==> config.mk <==
export PLATFORM = ihp-sg13g2
export DESIGN_NAME = chess_clock_timer
export DESIGN_NICKNAME = d
export VERILOG_FILES = /design/src/rtl/chess_clock_pkg.sv /design/src/rtl/bcd_mmss_step.sv /design/src/rtl/chess_clock_timer.sv
export SDC_FILE = /design/constraint.sdc
export NUM_CORES = 1
export LEC_CHECK = 0
export BUFFER_PORTS_ARGS = -buffer_cell sg13g2_buf_4
export CAP_MARGIN = 40
export CORE_ASPECT_RATIO = 1.5
export CORE_MARGIN = 20
export CORE_UTILIZATION = 53
export DETAILED_ROUTE_END_ITERATION = 8
export PLACE_DENSITY = 0.75
export SYNTH_ARGS = -nofsm -noshare
export SYNTH_HDL_FRONTEND = slang
export SYNTH_SLANG_ARGS = --single-unit
==> constraint.sdc <==
create_clock -name i_clk -period 1.69 [get_ports i_clk]
set_clock_uncertainty 0.15 [all_clocks]
set_input_delay 0.338 -clock i_clk [delete_from_list [all_inputs] [get_ports i_clk]]
set_output_delay 0.338 -clock i_clk [all_outputs]
set_load 0.05 [all_outputs]
==> src/rtl/chess_clock_pkg.sv <==
// Shared types and BCD digit helper for the chess clock timer.
package chess_clock_pkg;

  typedef logic [3:0] t_bcd;

  typedef enum logic [1:0] {
    S_IDLE,
    S_RUN,
    S_FLAG
  } t_timer_state;

  localparam t_bcd BCD_SEC_TENS_MAX = 4'd5;
  localparam t_bcd BCD_DIGIT_MAX    = 4'd9;

  // Returns {carry/borrow, new digit} for one BCD digit rolling at lim.
  function automatic logic [4:0] bcd_digit_step(
    input t_bcd d,
    input t_bcd lim,
    input logic up
  );
    if (up)
      return (d == lim) ? {1'b1, 4'd0} : {1'b0, d + 4'd1};
    return (d == 4'd0) ? {1'b1, lim} : {1'b0, d - 4'd1};
  endfunction

endpackage

==> src/rtl/bcd_mmss_step.sv <==
// Combinational +1 / -1 second on a BCD mm:ss value.
// Holds at 00:00 on -1 and saturates at the all-9:59 maximum on +1.
module bcd_mmss_step
  import chess_clock_pkg::*;
#(
  parameter int p_min_digits = 2
) (
  input  logic [p_min_digits-1:0][3:0] cur_min,
  input  logic [1:0][3:0]              cur_sec,
  input  logic                         up,
  output logic [p_min_digits-1:0][3:0] nxt_min,
  output logic [1:0][3:0]              nxt_sec,
  output logic                         is_zero,
  output logic                         is_max
);

  logic       all_nine;
  logic       c;
  logic [4:0] r;

  always_comb begin
    all_nine = 1'b1;
    for (int i = 0; i < p_min_digits; i++)
      if (cur_min[i] != BCD_DIGIT_MAX) all_nine = 1'b0;
    is_zero = (cur_min == '0) && (cur_sec == '0);
    is_max  = all_nine
           && (cur_sec[1] == BCD_SEC_TENS_MAX)
           && (cur_sec[0] == BCD_DIGIT_MAX);
    nxt_min = cur_min;
    nxt_sec = cur_sec;
    r       = '0;
    c       = up ? !is_max : !is_zero;
    for (int i = 0; i < 2; i++) begin
      if (c) begin
        r = bcd_digit_step(cur_sec[i],
              (i == 0) ? BCD_DIGIT_MAX : BCD_SEC_TENS_MAX, up);
        nxt_sec[i] = r[3:0];
        c = r[4];
      end
    end
    for (int i = 0; i < p_min_digits; i++) begin
      if (c) begin
        r = bcd_digit_step(cur_min[i], BCD_DIGIT_MAX, up);
        nxt_min[i] = r[3:0];
        c = r[4];
      end
    end
  end

endmodule

==> src/rtl/chess_clock_timer.sv <==
// Per-player mm:ss BCD countdown with prescaler, sticky flag and low warning.
// Optional Fischer increment enabled by defining CHESS_CLOCK_INCREMENT_EN.
module chess_clock_timer
  import chess_clock_pkg::*;
#(
  parameter int p_divider    = 50_000_000,
  parameter int p_min_digits = 2,
  parameter int p_low_sec    = 10,
  parameter int p_increment  = 5
) (
  input  logic                         i_clk,
  input  logic                         i_rst,
  input  logic                         i_load,
  input  logic [p_min_digits-1:0][3:0] i_init_min,
  input  logic [1:0][3:0]              i_init_sec,
  input  logic                         i_run,
  input  logic                         i_turn_end,
  output logic [p_min_digits-1:0][3:0] o_min,
  output logic [1:0][3:0]              o_sec,
  output logic                         o_zero,
  output logic                         o_running,
  output logic                         o_low
);

  localparam int PW = $clog2(p_divider);
  localparam logic [PW-1:0] PRESC_LAST = PW'(p_divider - 1);

  t_timer_state                 state;
  logic [PW-1:0]                presc;
  logic [p_min_digits-1:0][3:0] nxt_min;
  logic [1:0][3:0]              nxt_sec;
  logic                         is_zero;
  logic                         at_max;
  logic                         run_en;
  logic                         tick;
  logic                         inc_go;
  logic                         step_up;
  logic                         nxt_zero;
  logic                         sec_low;

  assign run_en = i_run && (state == S_RUN
               || (state == S_IDLE && !is_zero));
  assign tick     = run_en && (presc == PRESC_LAST);
  assign step_up  = inc_go && !tick;
  assign nxt_zero = (nxt_min == '0) && (nxt_sec == '0);

  bcd_mmss_step #(
    .p_min_digits(p_min_digits)
  ) u_step (
    .cur_min(o_min),
    .cur_sec(o_sec),
    .up     (step_up),
    .nxt_min(nxt_min),
    .nxt_sec(nxt_sec),
    .is_zero(is_zero),
    .is_max (at_max)
  );

`ifdef CHESS_CLOCK_INCREMENT_EN
  logic [7:0] pend;
  logic [7:0] pend_nxt;
  logic [8:0] pend_sum;

  assign inc_go = (pend != '0) && (state != S_FLAG);

  always_comb begin
    pend_sum = {1'b0, pend};
    if (inc_go) pend_sum = pend_sum - 9'd1;
    if (step_up && at_max) pend_sum = '0;
    if (i_turn_end && state != S_FLAG)
      pend_sum = pend_sum + 9'(p_increment);
    pend_nxt = pend_sum[8] ? 8'hff : pend_sum[7:0];
    // Flag-fall swallows any increment arriving with it.
    if (tick && !inc_go && nxt_zero) pend_nxt = '0;
  end

  always_ff @(posedge i_clk or negedge i_rst) begin
    if (!i_rst)      pend <= '0;
    else if (i_load) pend <= '0;
    else             pend <= pend_nxt;
  end
`else
  logic unused_cfg;
  assign inc_go     = 1'b0;
  assign unused_cfg = ^{at_max, i_turn_end, (p_increment != 0)};
`endif

  always_ff @(posedge i_clk or negedge i_rst) begin
    if (!i_rst) begin
      state  <= S_IDLE;
      presc  <= '0;
      o_min  <= '0;
      o_sec  <= '0;
      o_zero <= 1'b0;
    end else if (i_load) begin
      state  <= S_IDLE;
      presc  <= '0;
      o_min  <= i_init_min;
      o_sec  <= i_init_sec;
      o_zero <= 1'b0;
    end else if (state != S_FLAG) begin
      state <= run_en ? S_RUN : S_IDLE;
      if (run_en) presc <= tick ? '0 : presc + 1'b1;
      // A tick and a pending second cancel each other out.
      if (tick != inc_go) begin
        o_min <= nxt_min;
        o_sec <= nxt_sec;
      end
      if (tick && !inc_go && nxt_zero) begin
        o_zero <= 1'b1;
        state  <= S_FLAG;
      end
    end
  end

  assign o_running = (state == S_RUN);
  assign sec_low = ({4'd0, o_sec[1]} * 8'd10 + {4'd0, o_sec[0]})
                 < 8'(p_low_sec);
  // 00:00 outside FLAG is an unloaded clock, not a low one.
  assign o_low = (o_min == '0) && sec_low && !o_zero && !is_zero;

endmodule
Word-level counts from Yosys, hierarchy flattened
Cells that the tools add are included.

Register bits after elaboration: 45. Input port bits: 21.

Mux-type cells: 36. $mul: 1. $add $sub $neg: 6. Magnitude comparators: 1. Reduce and logical (&&, ||, !) cells: 28. Equality and inequality tests: 3.

Operator list (count): $mux W26 (4); $mux W8 (6); $logic_not A8 Y1 (4); $mux W5 (6); $add A26 B1 Y26 const B (1); $eq A26 B26 Y1 const B (1); $mux W4 (6); $logic_not A4 Y1 (4); $sub A4 B1 Y4 const B (4); $mux W1 (11); $logic_and A1 B1 Y1 (9); $add A8 B4 Y8 (1); $lt A8 B4 Y1 const B (1); $reduce_bool A2 Y1 (4); $mul A4 B3 Y7 const B (1); $mux W2 (3); $reduce_and A2 Y1 (3); $eq A2 B1 Y1 const B (1); $logic_not A1 Y1 (2); $logic_not A2 Y1 (1); $ne A2 B2 Y1 const B (1); $logic_or A1 B1 Y1 (1).

Logic depth before layout (Yosys ltp)
Gate-level depths: netlist (run 1).

Depth in word-level cells: 20. Gate-level depth with buffers: 7. Depth with buffers taken out: 6.

Cells and area by module
From an unflattened synthesis (run 1), not the netlist that was laid out.

Cells, all modules: 382. Area, all modules: 5954.6 µm².

Modules (own cells, without submodules): chess_clock_timer (cells an instance 236, area each 4412.6 µm², instances 1); bcd_mmss_step (cells an instance 146, area each 1542.0 µm², instances 1).

Least setup slack after synthesis (run 1)
No wires, ideal clock.

Kind: register to output. Start: register o_sec[5] (netlist name). End: output o_low. Cell stages (with the launch flop): 4. Setup slack: 1 ps. Arrival time: 1201 ps. Buffers on the path: 0. Cell sequence: dfrbpq_1 > or4_1 > nor4_2 > and4_1.

Cells in the longest elaborated chain, start to end: 6. Elaborated cells on any way between the ends: 9.

RTL lines: from (decl) (line chess_clock_timer.sv:19) `output logic [1:0][3:0] o_sec,`; from (signal assigned) (line chess_clock_timer.sv:99) `o_sec <= i_init_sec;`; from (signal assigned) (line chess_clock_timer.sv:107) `o_sec <= nxt_sec;`; $mul A4 B3 Y7 (line chess_clock_timer.sv:117) `assign sec_low = ({4'd0, o_sec[1]} * 8'd10 + {4'd0, o_sec[0]})`; $add A8 B4 Y8 (line chess_clock_timer.sv:117); $lt A8 B4 Y1 (line chess_clock_timer.sv:118) `< 8'(p_low_sec);`; $logic_and A1 B1 Y1 (2 in series) (line chess_clock_timer.sv:120) `assign o_low = (o_min == '0) && sec_low && !o_zero && !is_zero;`; $logic_and A1 B1 Y1 (*) (line chess_clock_timer.sv:120); to (decl) (line chess_clock_timer.sv:22) `output logic o_low`.

Mark *: on every way between the ends. The rest lies on a longest branch, timed or not.

Final worst setup path (run 1)
Start: register o_min[7] (netlist name). End: output o_low.

Cells in the longest elaborated chain, start to end: 4. Elaborated cells on any way between the ends: 6.

RTL lines: from (decl) (line chess_clock_timer.sv:18) `output logic [p_min_digits-1:0][3:0] o_min,`; from (signal assigned) (line chess_clock_timer.sv:98) `o_min <= i_init_min;`; from (signal assigned) (line chess_clock_timer.sv:106) `o_min <= nxt_min;`; $logic_not A8 Y1 (*) (line bcd_mmss_step.sv:25, chess_clock_timer.sv:120); $logic_and A1 B1 Y1, on equally long branches (line chess_clock_timer.sv:120, bcd_mmss_step.sv:25); $logic_and A1 B1 Y1 / $logic_not A1 Y1 (equally long branches); $logic_and A1 B1 Y1 (*) (line chess_clock_timer.sv:120).

Marks and branches as above.

==> results of run 1 <==
-- cell families after synthesis --
kind of cell,count (synthesis)
buffers and inverters,21
AOI/OAI and AO/OA,40
and+or+nand+nor,146
DFF,45
muxes,7
xor gates and xnor gates,27
-- layout make-up --
type / instances / area share (%)
clock buffers: 9 / 2.25
clock inverters: 3 / 0.281
inverters: 12 / 1.12
multi-input cells: 220 / 39.8
flip-flops and latches: 45 / 38.2
repair buffers: 102 / 18.4
-- layout by cell type (no fill, tap or decap) --
| cell | count |
|---|---|
| or4_2 | 1 |
| and4_1 | 4 |
| nand4_1 | 10 |
| nor3_1 | 14 |
| nor4_1 | 6 |
| dfrbpq_1 | 36 |
| or2_1 | 4 |
| and2_1 | 6 |
| nor3_2 | 1 |
| buf_4 | 47 |
| a221oi_1 | 2 |
| nand2_1 | 19 |
| and4_2 | 1 |
| nand3_1 | 12 |
| a21oi_2 | 1 |
| buf_1 | 51 |
| buf_8 | 2 |
| xnor2_1 | 14 |
| a21oi_1 | 11 |
| nor2_1 | 39 |
| o21ai_1 | 19 |
| mux2_1 | 7 |
| nor2b_1 | 5 |
| nand3b_1 | 2 |
| nand2_2 | 2 |
| buf_2 | 11 |
| or3_1 | 1 |
| or4_1 | 7 |
| and3_1 | 1 |
| nand2b_1 | 7 |
| inv_1 | 15 |
| a21o_1 | 2 |
| nor4_2 | 4 |
| dfrbpq_2 | 9 |
| a22oi_1 | 5 |
| xor2_1 | 13 |
-- metal layers --
metal   up-vias  GRT usage (%)  routed length, um
Metal1     1250              -                  -
Metal2     1099           21.5               5590
Metal3       81           9.40               3450
Metal4        0              0                408
Metal5        -              0                  0
-- through the flow --
step                      total power [mW]  hold slack (ns)
final                                 2.23            0.107
after global routing                  2.30           0.0885
after CTS                             2.23           0.0995
after detailed placement              1.79            0.152
after global placement                1.78            0.147
after floorplan                       1.66            0.134
-- worst paths after layout --
kind                       slack [ns]  cells after the start         to     startpoint
min reg2reg                      0.16                      2  presc[15]      presc[15]
max reg2reg                      0.03                      8   o_min[4]      presc[14]
max                              0.02                      5      o_low       o_min[7]
max in group asynchronous        0.87                      3  presc[15]          i_rst
min                              0.11                      3   o_sec[6]  i_init_sec[6]
min in group asynchronous        0.16                      1  presc[19]          i_rst
-- sequential cells by signal, summed over array words and instances, names as in the netlist --
signal,flops
o_min,8
presc,26
o_sec,8
o_zero,1
state,2
-- cells in the mapped netlist, types with 2 or more instances --
library cell  count  area [um^2]
nor2b_1           5         45.4
buf_1             5         36.3
a21oi_1          11         99.8
nand4_1          10          109
xnor2_1          14          203
or2_1             4         36.3
mux2_1            7          127
nor4_1            7         76.2
nand2_1          19          138
nand3_1          12          109
a221oi_1          2         29.0
nor4_2            3         65.3
nand2b_1          7         63.5
and4_1            5         72.6
xor2_1           13          189
nor3_1           14          127
nand2_2           2         21.8
a21o_1            2         25.4
a22oi_1           5         54.2
nor2_1           39          283
o21ai_1          19          172
dfrbpq_1         45         2200
buf_2             2         18.1
or4_1             7          102
and2_1            6         54.4
nand3b_1          2         25.4
inv_1            12         65.3
-- what timing repair did --
item / in CTS / in global routing
setup buffers: 2 / 18
resized for setup: 6 / 10
pin swaps: 4 / 10
setup endpoints to repair: 1 / 35
-- power by group --
part           total, mW  switching, mW  internal, mW
sequential          1.50         0.0207          1.48
combinational      0.286          0.170         0.116
clock              0.442          0.241         0.201
-- worst min-delay path: cells and delay by family --
family                 cells  cell delay [ns]
AND/OR/NAND/NOR            1             0.03
AO/OA/AOI/OAI              1             0.03
buffers and inverters      1             0.06
==> flow_results.org, run 1 <==
** Placed design
- At the placement stage, the worst setup path has a slack of approximately 0.039 ns.
- Buffers placed on the I/O ports in this run total 38.
- Hpwl dp :: 7.35 mm
- Once placement finished, the instance area stood at about 0.0055 mm^2.
- Routability-driven placement congestion ratio :: around 0.55
- The number of placed instances, taps included, is 359.

** Synth
- Summing the areas of all xor and xnor instances in the mapped netlist gives around 8.4% of the synthesized area.
- Counting flops and latches in the post-synthesis netlist gives between 40 and 50.
- After synthesis, the share of cell area in mux cells is 2.72%.
- Netlist cell types :: 34
- After synthesis, the mean cell area works out to ~16 um^2.
- Post-synthesis instance total :: approximately 290
- Simple-gate area share of the yosys netlist :: just under 30%
- After synthesis, flip-flops and latches occupy between 40% and 50% of the total area.
- After synthesis, the largest family of logic cells by area is simple AND/OR/NAND/NOR gates.
- For this run, the number of Yosys warnings is 1.
- Summing every instance area after synthesis gives approximately 0.0047 mm^2.
- Summing the areas of all compound-gate instances in the mapped netlist gives under 10% of the synthesized area.
- Mapped Nets :: ~310
- Main synth FF type :: dfrbpq_1

** Clock tree
- CTS built an H-tree with a depth of 3.
- CTS max path bufs :: 2
- CTS tree :: built
- TritonCTS Sinks :: 45
- Inserted Clock Buffers :: 9
- # hold bufs at CTS :: 0
- The clock reaches the later pin of the worst-skew pair after around 0.24 ns.
- Cell at the root of the clock tree :: buf_4
- Post-CTS clock slew at the launch and capture registers of the worst setup and hold paths :: around 0.050 ns

** Floorplan
- Die Area :: 0.0181 mm^2
- Floorplan die height :: 155 um
- Placeable Area :: approximately 0.0084 mm^2
- Starting density of the core :: a little under three fifths
- Number of standard-cell rows in the floorplan :: 29
- Die width :: about 120 um
- Count of pins on the block boundary :: 40
- # Taps :: 0

** Worst setup path
- Classification of the worst setup path :: flip-flop to output port
- The worst setup path is captured at an output port.
- WP data arrival :: between 1 and 1.5 ns
- Together, buffers and inverters on the worst path number 2.
- Category of cells accounting for the largest share of critical-path delay :: simple AND/OR/NAND/NOR gates
- CP Launch Type :: flip-flop
- Critical path's slowest cell :: or4_1
- The signal on the critical path passes through or4_1 > nor4_2 > buf_2 > and4_1 > buf_8.
- Slowest cell delay on critical path :: 0.24 ns
- Of all nets on the critical path, the largest fanout is 3.
- For the worst setup path, the data required time is 1.20 ns.

** Finish
- For this run, the share of the core covered by cells in the final layout is 69.5%.
- Count of antenna diodes in the layout :: 0
- Register area :: between 0.002 and 0.0025 mm^2
- At the end of the flow, the number of nets in the layout was slightly above 400.
- Synthesis-to-finish area growth :: 24.7%
- The filler cells instantiated in the layout total 420.
- Fraction of layout instances using a drive strength above 1 :: between 20% and 30%
- Excluding fillers, the count of instances in the completed layout stands at between 300 and 400.
- After routing the design area is around 0.0058 mm^2.
- Multi-input gate area in the final layout :: 0.00231 mm^2

** Timing
- RSZ-0062 raised after global routing :: true
- The final critical path takes up between 90% and 100% of the cycle.
- Setup violations remaining at the end of the flow were counted as 0.
- For the pin with the worst max-slew slack, the measured transition is roughly 0.26 ns.
- Headroom to the max-slew limit came out at between 80% and 90%.
- In the post-route analysis, the smallest setup slack over all paths is around 0.019 ns.
- Number of max-fanout violations in the final report :: 0
- Timing would allow up to 0.598 GHz.
- The clock period could shrink to between 1.5 and 2 ns.
- Total Neg Setup Slack :: 0 ns
- The number of endpoints with negative hold slack in the final report is 0.
- Pins Over Slew Limit :: 0

** Power
- Leakage power figure :: approximately 190 nW
- Ratio of total power to cell area :: about 380 mW/mm^2
- Maximum resistive drop on vdd :: between 5 and 6 mV

** Detailed routing
- The final route contains roughly 2400 vias.
- Number of search-and-repair iterations in the first detailed-routing pass :: 4
- Wires add up to about 9.4 mm.
- After detailed routing, the average wire length per cell comes to roughly 24 um.
- DRC violation total after the first TritonRoute iteration :: about 160
- In the routed layout, each cell is associated on average with a via count of 6.21.
- Once detail routing completed, the nets flagged for antenna violations numbered 0.
- Residual DRC :: 0

** GRT
- The via count of the first global-routing pass was 2227.
- Antenna violations before repair :: 0
- Pin count of the biggest net entering global routing :: 9
- The first global-routing pass estimated between 10 and 15 mm of wire.
- Gr usage total :: approximately 7.3%
- Global routing finished with a remaining overflow of 0.

** Status
- The flow ran to the end, and the final reports show no timing, DRC or antenna violations.

** Run
- Count of max-cap constraint violations :: 0

** Worst hold path
- In this run the worst hold path is classified as primary input to flip-flop.
Power figures use the tool's default switching activity.
==> inputs of run 2 (changes only) <==
==> constraint.sdc (replaced) <==
create_clock -name i_clk -period 1.75 [get_ports i_clk]
set_clock_uncertainty 0.15 [all_clocks]
set_input_delay 0.35 -clock i_clk [delete_from_list [all_inputs] [get_ports i_clk]]
set_output_delay 0.35 -clock i_clk [all_outputs]
set_load 0.05 [all_outputs]
==> run 2 against run 1 <==
Count of clock-buffer cells in the layout unchanged; design area down 2.9%; largest cell class unchanged; sequential share of layout area up 0.85 points; largest power group unchanged; critical path depth down 1; wire length down 5.7%; combinational power down 8.7%.
==> flow_results.org, run 2 (synthesized netlist as in run 1, its figures left out) <==
** Status
- Result of the run :: completed

** GRT
- Antenna violations before repair :: 0
- Global-route wire length before repair :: approximately 14 mm
- GRT Residual Overflow :: 0
- Number of global-route vias before repair :: about 2200
- Entering global routing, the biggest net connects 9 pins.
- In the global route stage, overall resource usage came out at 7.10%.

** Power
- Of the total power, combinational logic draws 12.3%.
- The analysis attributes to net switching a power of between 400 and 500 uW.
- The clock network is responsible for roughly a fifth of the overall power.
- Dividing total power by cell area gives a power density of around 380 mW/mm^2.
- VDD sags by at most ~4.2 mV.
- For this design the static power due to leakage is between 150 and 200 nW.
- Cell internal power dissipation :: around 1.7 mW
- Sequential fraction of design power :: approximately two thirds
- Of the total power, the share spent switching nets is roughly a fifth.

** Worst setup path
- WP data arrival :: roughly 1.2 ns
- The worst setup path is captured at an output port.
- STA classifies the critical path startpoint as a flip-flop.
- The critical path is of the flip-flop to output port type.
- Biggest fanout along the worst timing path :: 3
- Data on the critical path is required at its endpoint by about 1.3 ns.

** Timing
- Transition time of the tightest slew-check pin :: between 0.2 and 0.25 ns
- Pins Over Slew Limit :: 0
- Total count of hold-check failures in the final report :: 0
- Number of max-fanout violations in the final report :: 0
- Setup violations remaining at the end of the flow were counted as 0.
- The worst pin sits at a relative slew slack of about 91%.
- Peak clock frequency supported by timing :: 0.602 GHz
- For the final routed database, the setup TNS stands at 0 ns.
- The clock period could shrink to 1.66 ns.
- RSZ-0062 raised after global routing :: false
- The worst path uses a little over nine tenths of the clock period.

** Clock tree
- CTS max path bufs :: 2
- # hold bufs at CTS :: 0
- Number of levels in the clock H-tree :: 3
- Clock-pin slew was measured on the worst setup and hold paths at about 0.05 ns.
- In this run the clock root is driven by a buf_4.
- The clock reaches the later pin of the worst-skew pair after about 0.23 ns.
- Inserted Clock Buffers :: 9
- TritonCTS Sinks :: 45
- CTS tree :: built

** Placed design
- Routability-driven placement finished with a final weighted congestion of 0.539.
- Dpl cell area :: roughly 0.0055 mm^2
- Port Buffers :: 38
- The HPWL after detailed placement is 7.12 mm.

** Finish
- Filler Cells Inserted :: around 440
- 0 antenna diodes ended up in the layout.
- The register with the most flip-flops in the layout has 26 of them.
- The area growth from synthesis to layout is 21.1%.
- Summing all flip-flop and latch instances after layout gives around 0.0022 mm^2.
- The largest registers in the layout are presc x26, o_min x8, o_sec x8.
- Post-layout instance area :: 0.00565 mm^2
- Fraction of layout instances using a drive strength above 1 :: 18.0%
- More flip-flops sit in one register than any other, and that register is presc.
- Most common library cell in the layout ignoring fill and taps :: buf_4
- The multi-input combinational cells in the finished layout cover a total of around 0.0023 mm^2.
- At the end of the flow, the number of nets in the layout was 392.
- Most used cells in the layout excluding fill and tap cells :: 48 x buf_4, 45 x dfrbpq_1, 39 x nor2_1

** Floorplan
- Die width :: roughly 120 um
- Floorplan die height :: between 150 and 200 um
- During I/O placement, the number of pins put on the boundary was 40.
- Number of standard-cell rows in the floorplan :: 29
- The design received a total of 0 well taps at floorplan.
- The core region is roughly 0.0084 mm^2.
- Die Area :: roughly 0.018 mm^2
- Starting density of the core :: 55.7%

** Detailed routing
- DRC violation total after the first TritonRoute iteration :: about 120
- Residual DRC :: 0
- Using the TritonRoute via totals, the vias-per-cell ratio works out to approximately 6.3.
- Routed Antenna Nets :: 0
- Dividing the detail-routed wire length by the instance count gives about 24 um.
- Wires add up to approximately 9 mm.
- The final route contains approximately 2300 vias.
- For this run, the detailed router's first-pass iteration total came to 4.

** Run
- The tool flagged a number of max-cap violations equal to 0.

** Worst hold path
- Class of the tightest hold or removal check :: primary input to flip-flop
[run 2: changes by cell type in the layout (fill, tap and decap cells not counted), sizes merged]
cell	delta
buf	-19
[run 2: through the flow]
step / setup WS (ns) / util [%] / total power [mW] / hold slack, ns / cells
3_3_place_gp: 0.0836 / 65.2 / 1.72 / 0.146 / 356
4_1_cts: 0.0544 / 67.1 / 2.14 / 0.112 / 369
5_1_grt: 0.00323 / 67.5 / 2.20 / 0.102 / 372
3_5_place_dp: 0.0750 / 65.2 / 1.72 / 0.153 / 356
2_1_floorplan: 0.0487 / - / 1.60 / 0.134 / 286
6_report: 0.0889 / 67.5 / 2.13 / 0.124 / 372
[run 2: path summary, 6_finish.rpt]
| check | from | cells after the start | end | slack [ns] |
|---|---|---|---|---|
| min in group asynchronous | i_rst | 1 | presc[1] | 0.18 |
| max in group asynchronous | i_rst | 3 | presc[23] | 0.85 |
| min reg2reg | state[1] | 2 | state[1] | 0.17 |
| max reg2reg | o_sec[7] | 7 | o_min[2] | 0.09 |
| min | i_load | 2 | state[1] | 0.12 |
| max | o_sec[7] | 4 | o_low | 0.09 |
[run 2: cell type report]
class	count	share of cell area, %
Multi-Input combinational cell	220	40.9
Sequential cell	45	39.0
Clock buffer	9	2.31
Inverter	12	1.16
Clock inverter	3	0.289
Timing Repair Buffer	83	16.3
[run 2: per-layer routing]
| metal | GRT usage [%] | vias to the layer above | wire (um) |
|---|---|---|---|
| Metal4 | 0 | 0 | 394 |
| Metal3 | 9.54 | 68 | 3500 |
| Metal2 | 20.4 | 1046 | 5010 |
| Metal1 | - | 1215 | - |
| Metal5 | 0 | - | 0 |
[run 2: worst max-delay path, stage by stage, from the launching register on]
cell and delay (ns):
dfrbpq_1 0.20, or4_1 0.25, nor4_2 0.15, and4_1 0.19
buf_4 0.13
[run 2: repair_timing]
action,in CTS,in global routing
resized for setup,0,1
setup buffers,1,3
pin swaps,1,1
setup endpoints to repair,1,5
[run 2: power by group through the flow]
| stage | clock network, mW | logic (mW) | registers, mW |
|---|---|---|---|
| global placement | 0 | 0.260 | 1.46 |
| detailed placement | 0 | 0.262 | 1.46 |
| global route | 0.469 | 0.281 | 1.45 |
| CTS | 0.432 | 0.263 | 1.45 |
| floorplan | 0 | 0.0789 | 1.52 |
| finish | 0.419 | 0.261 | 1.45 |
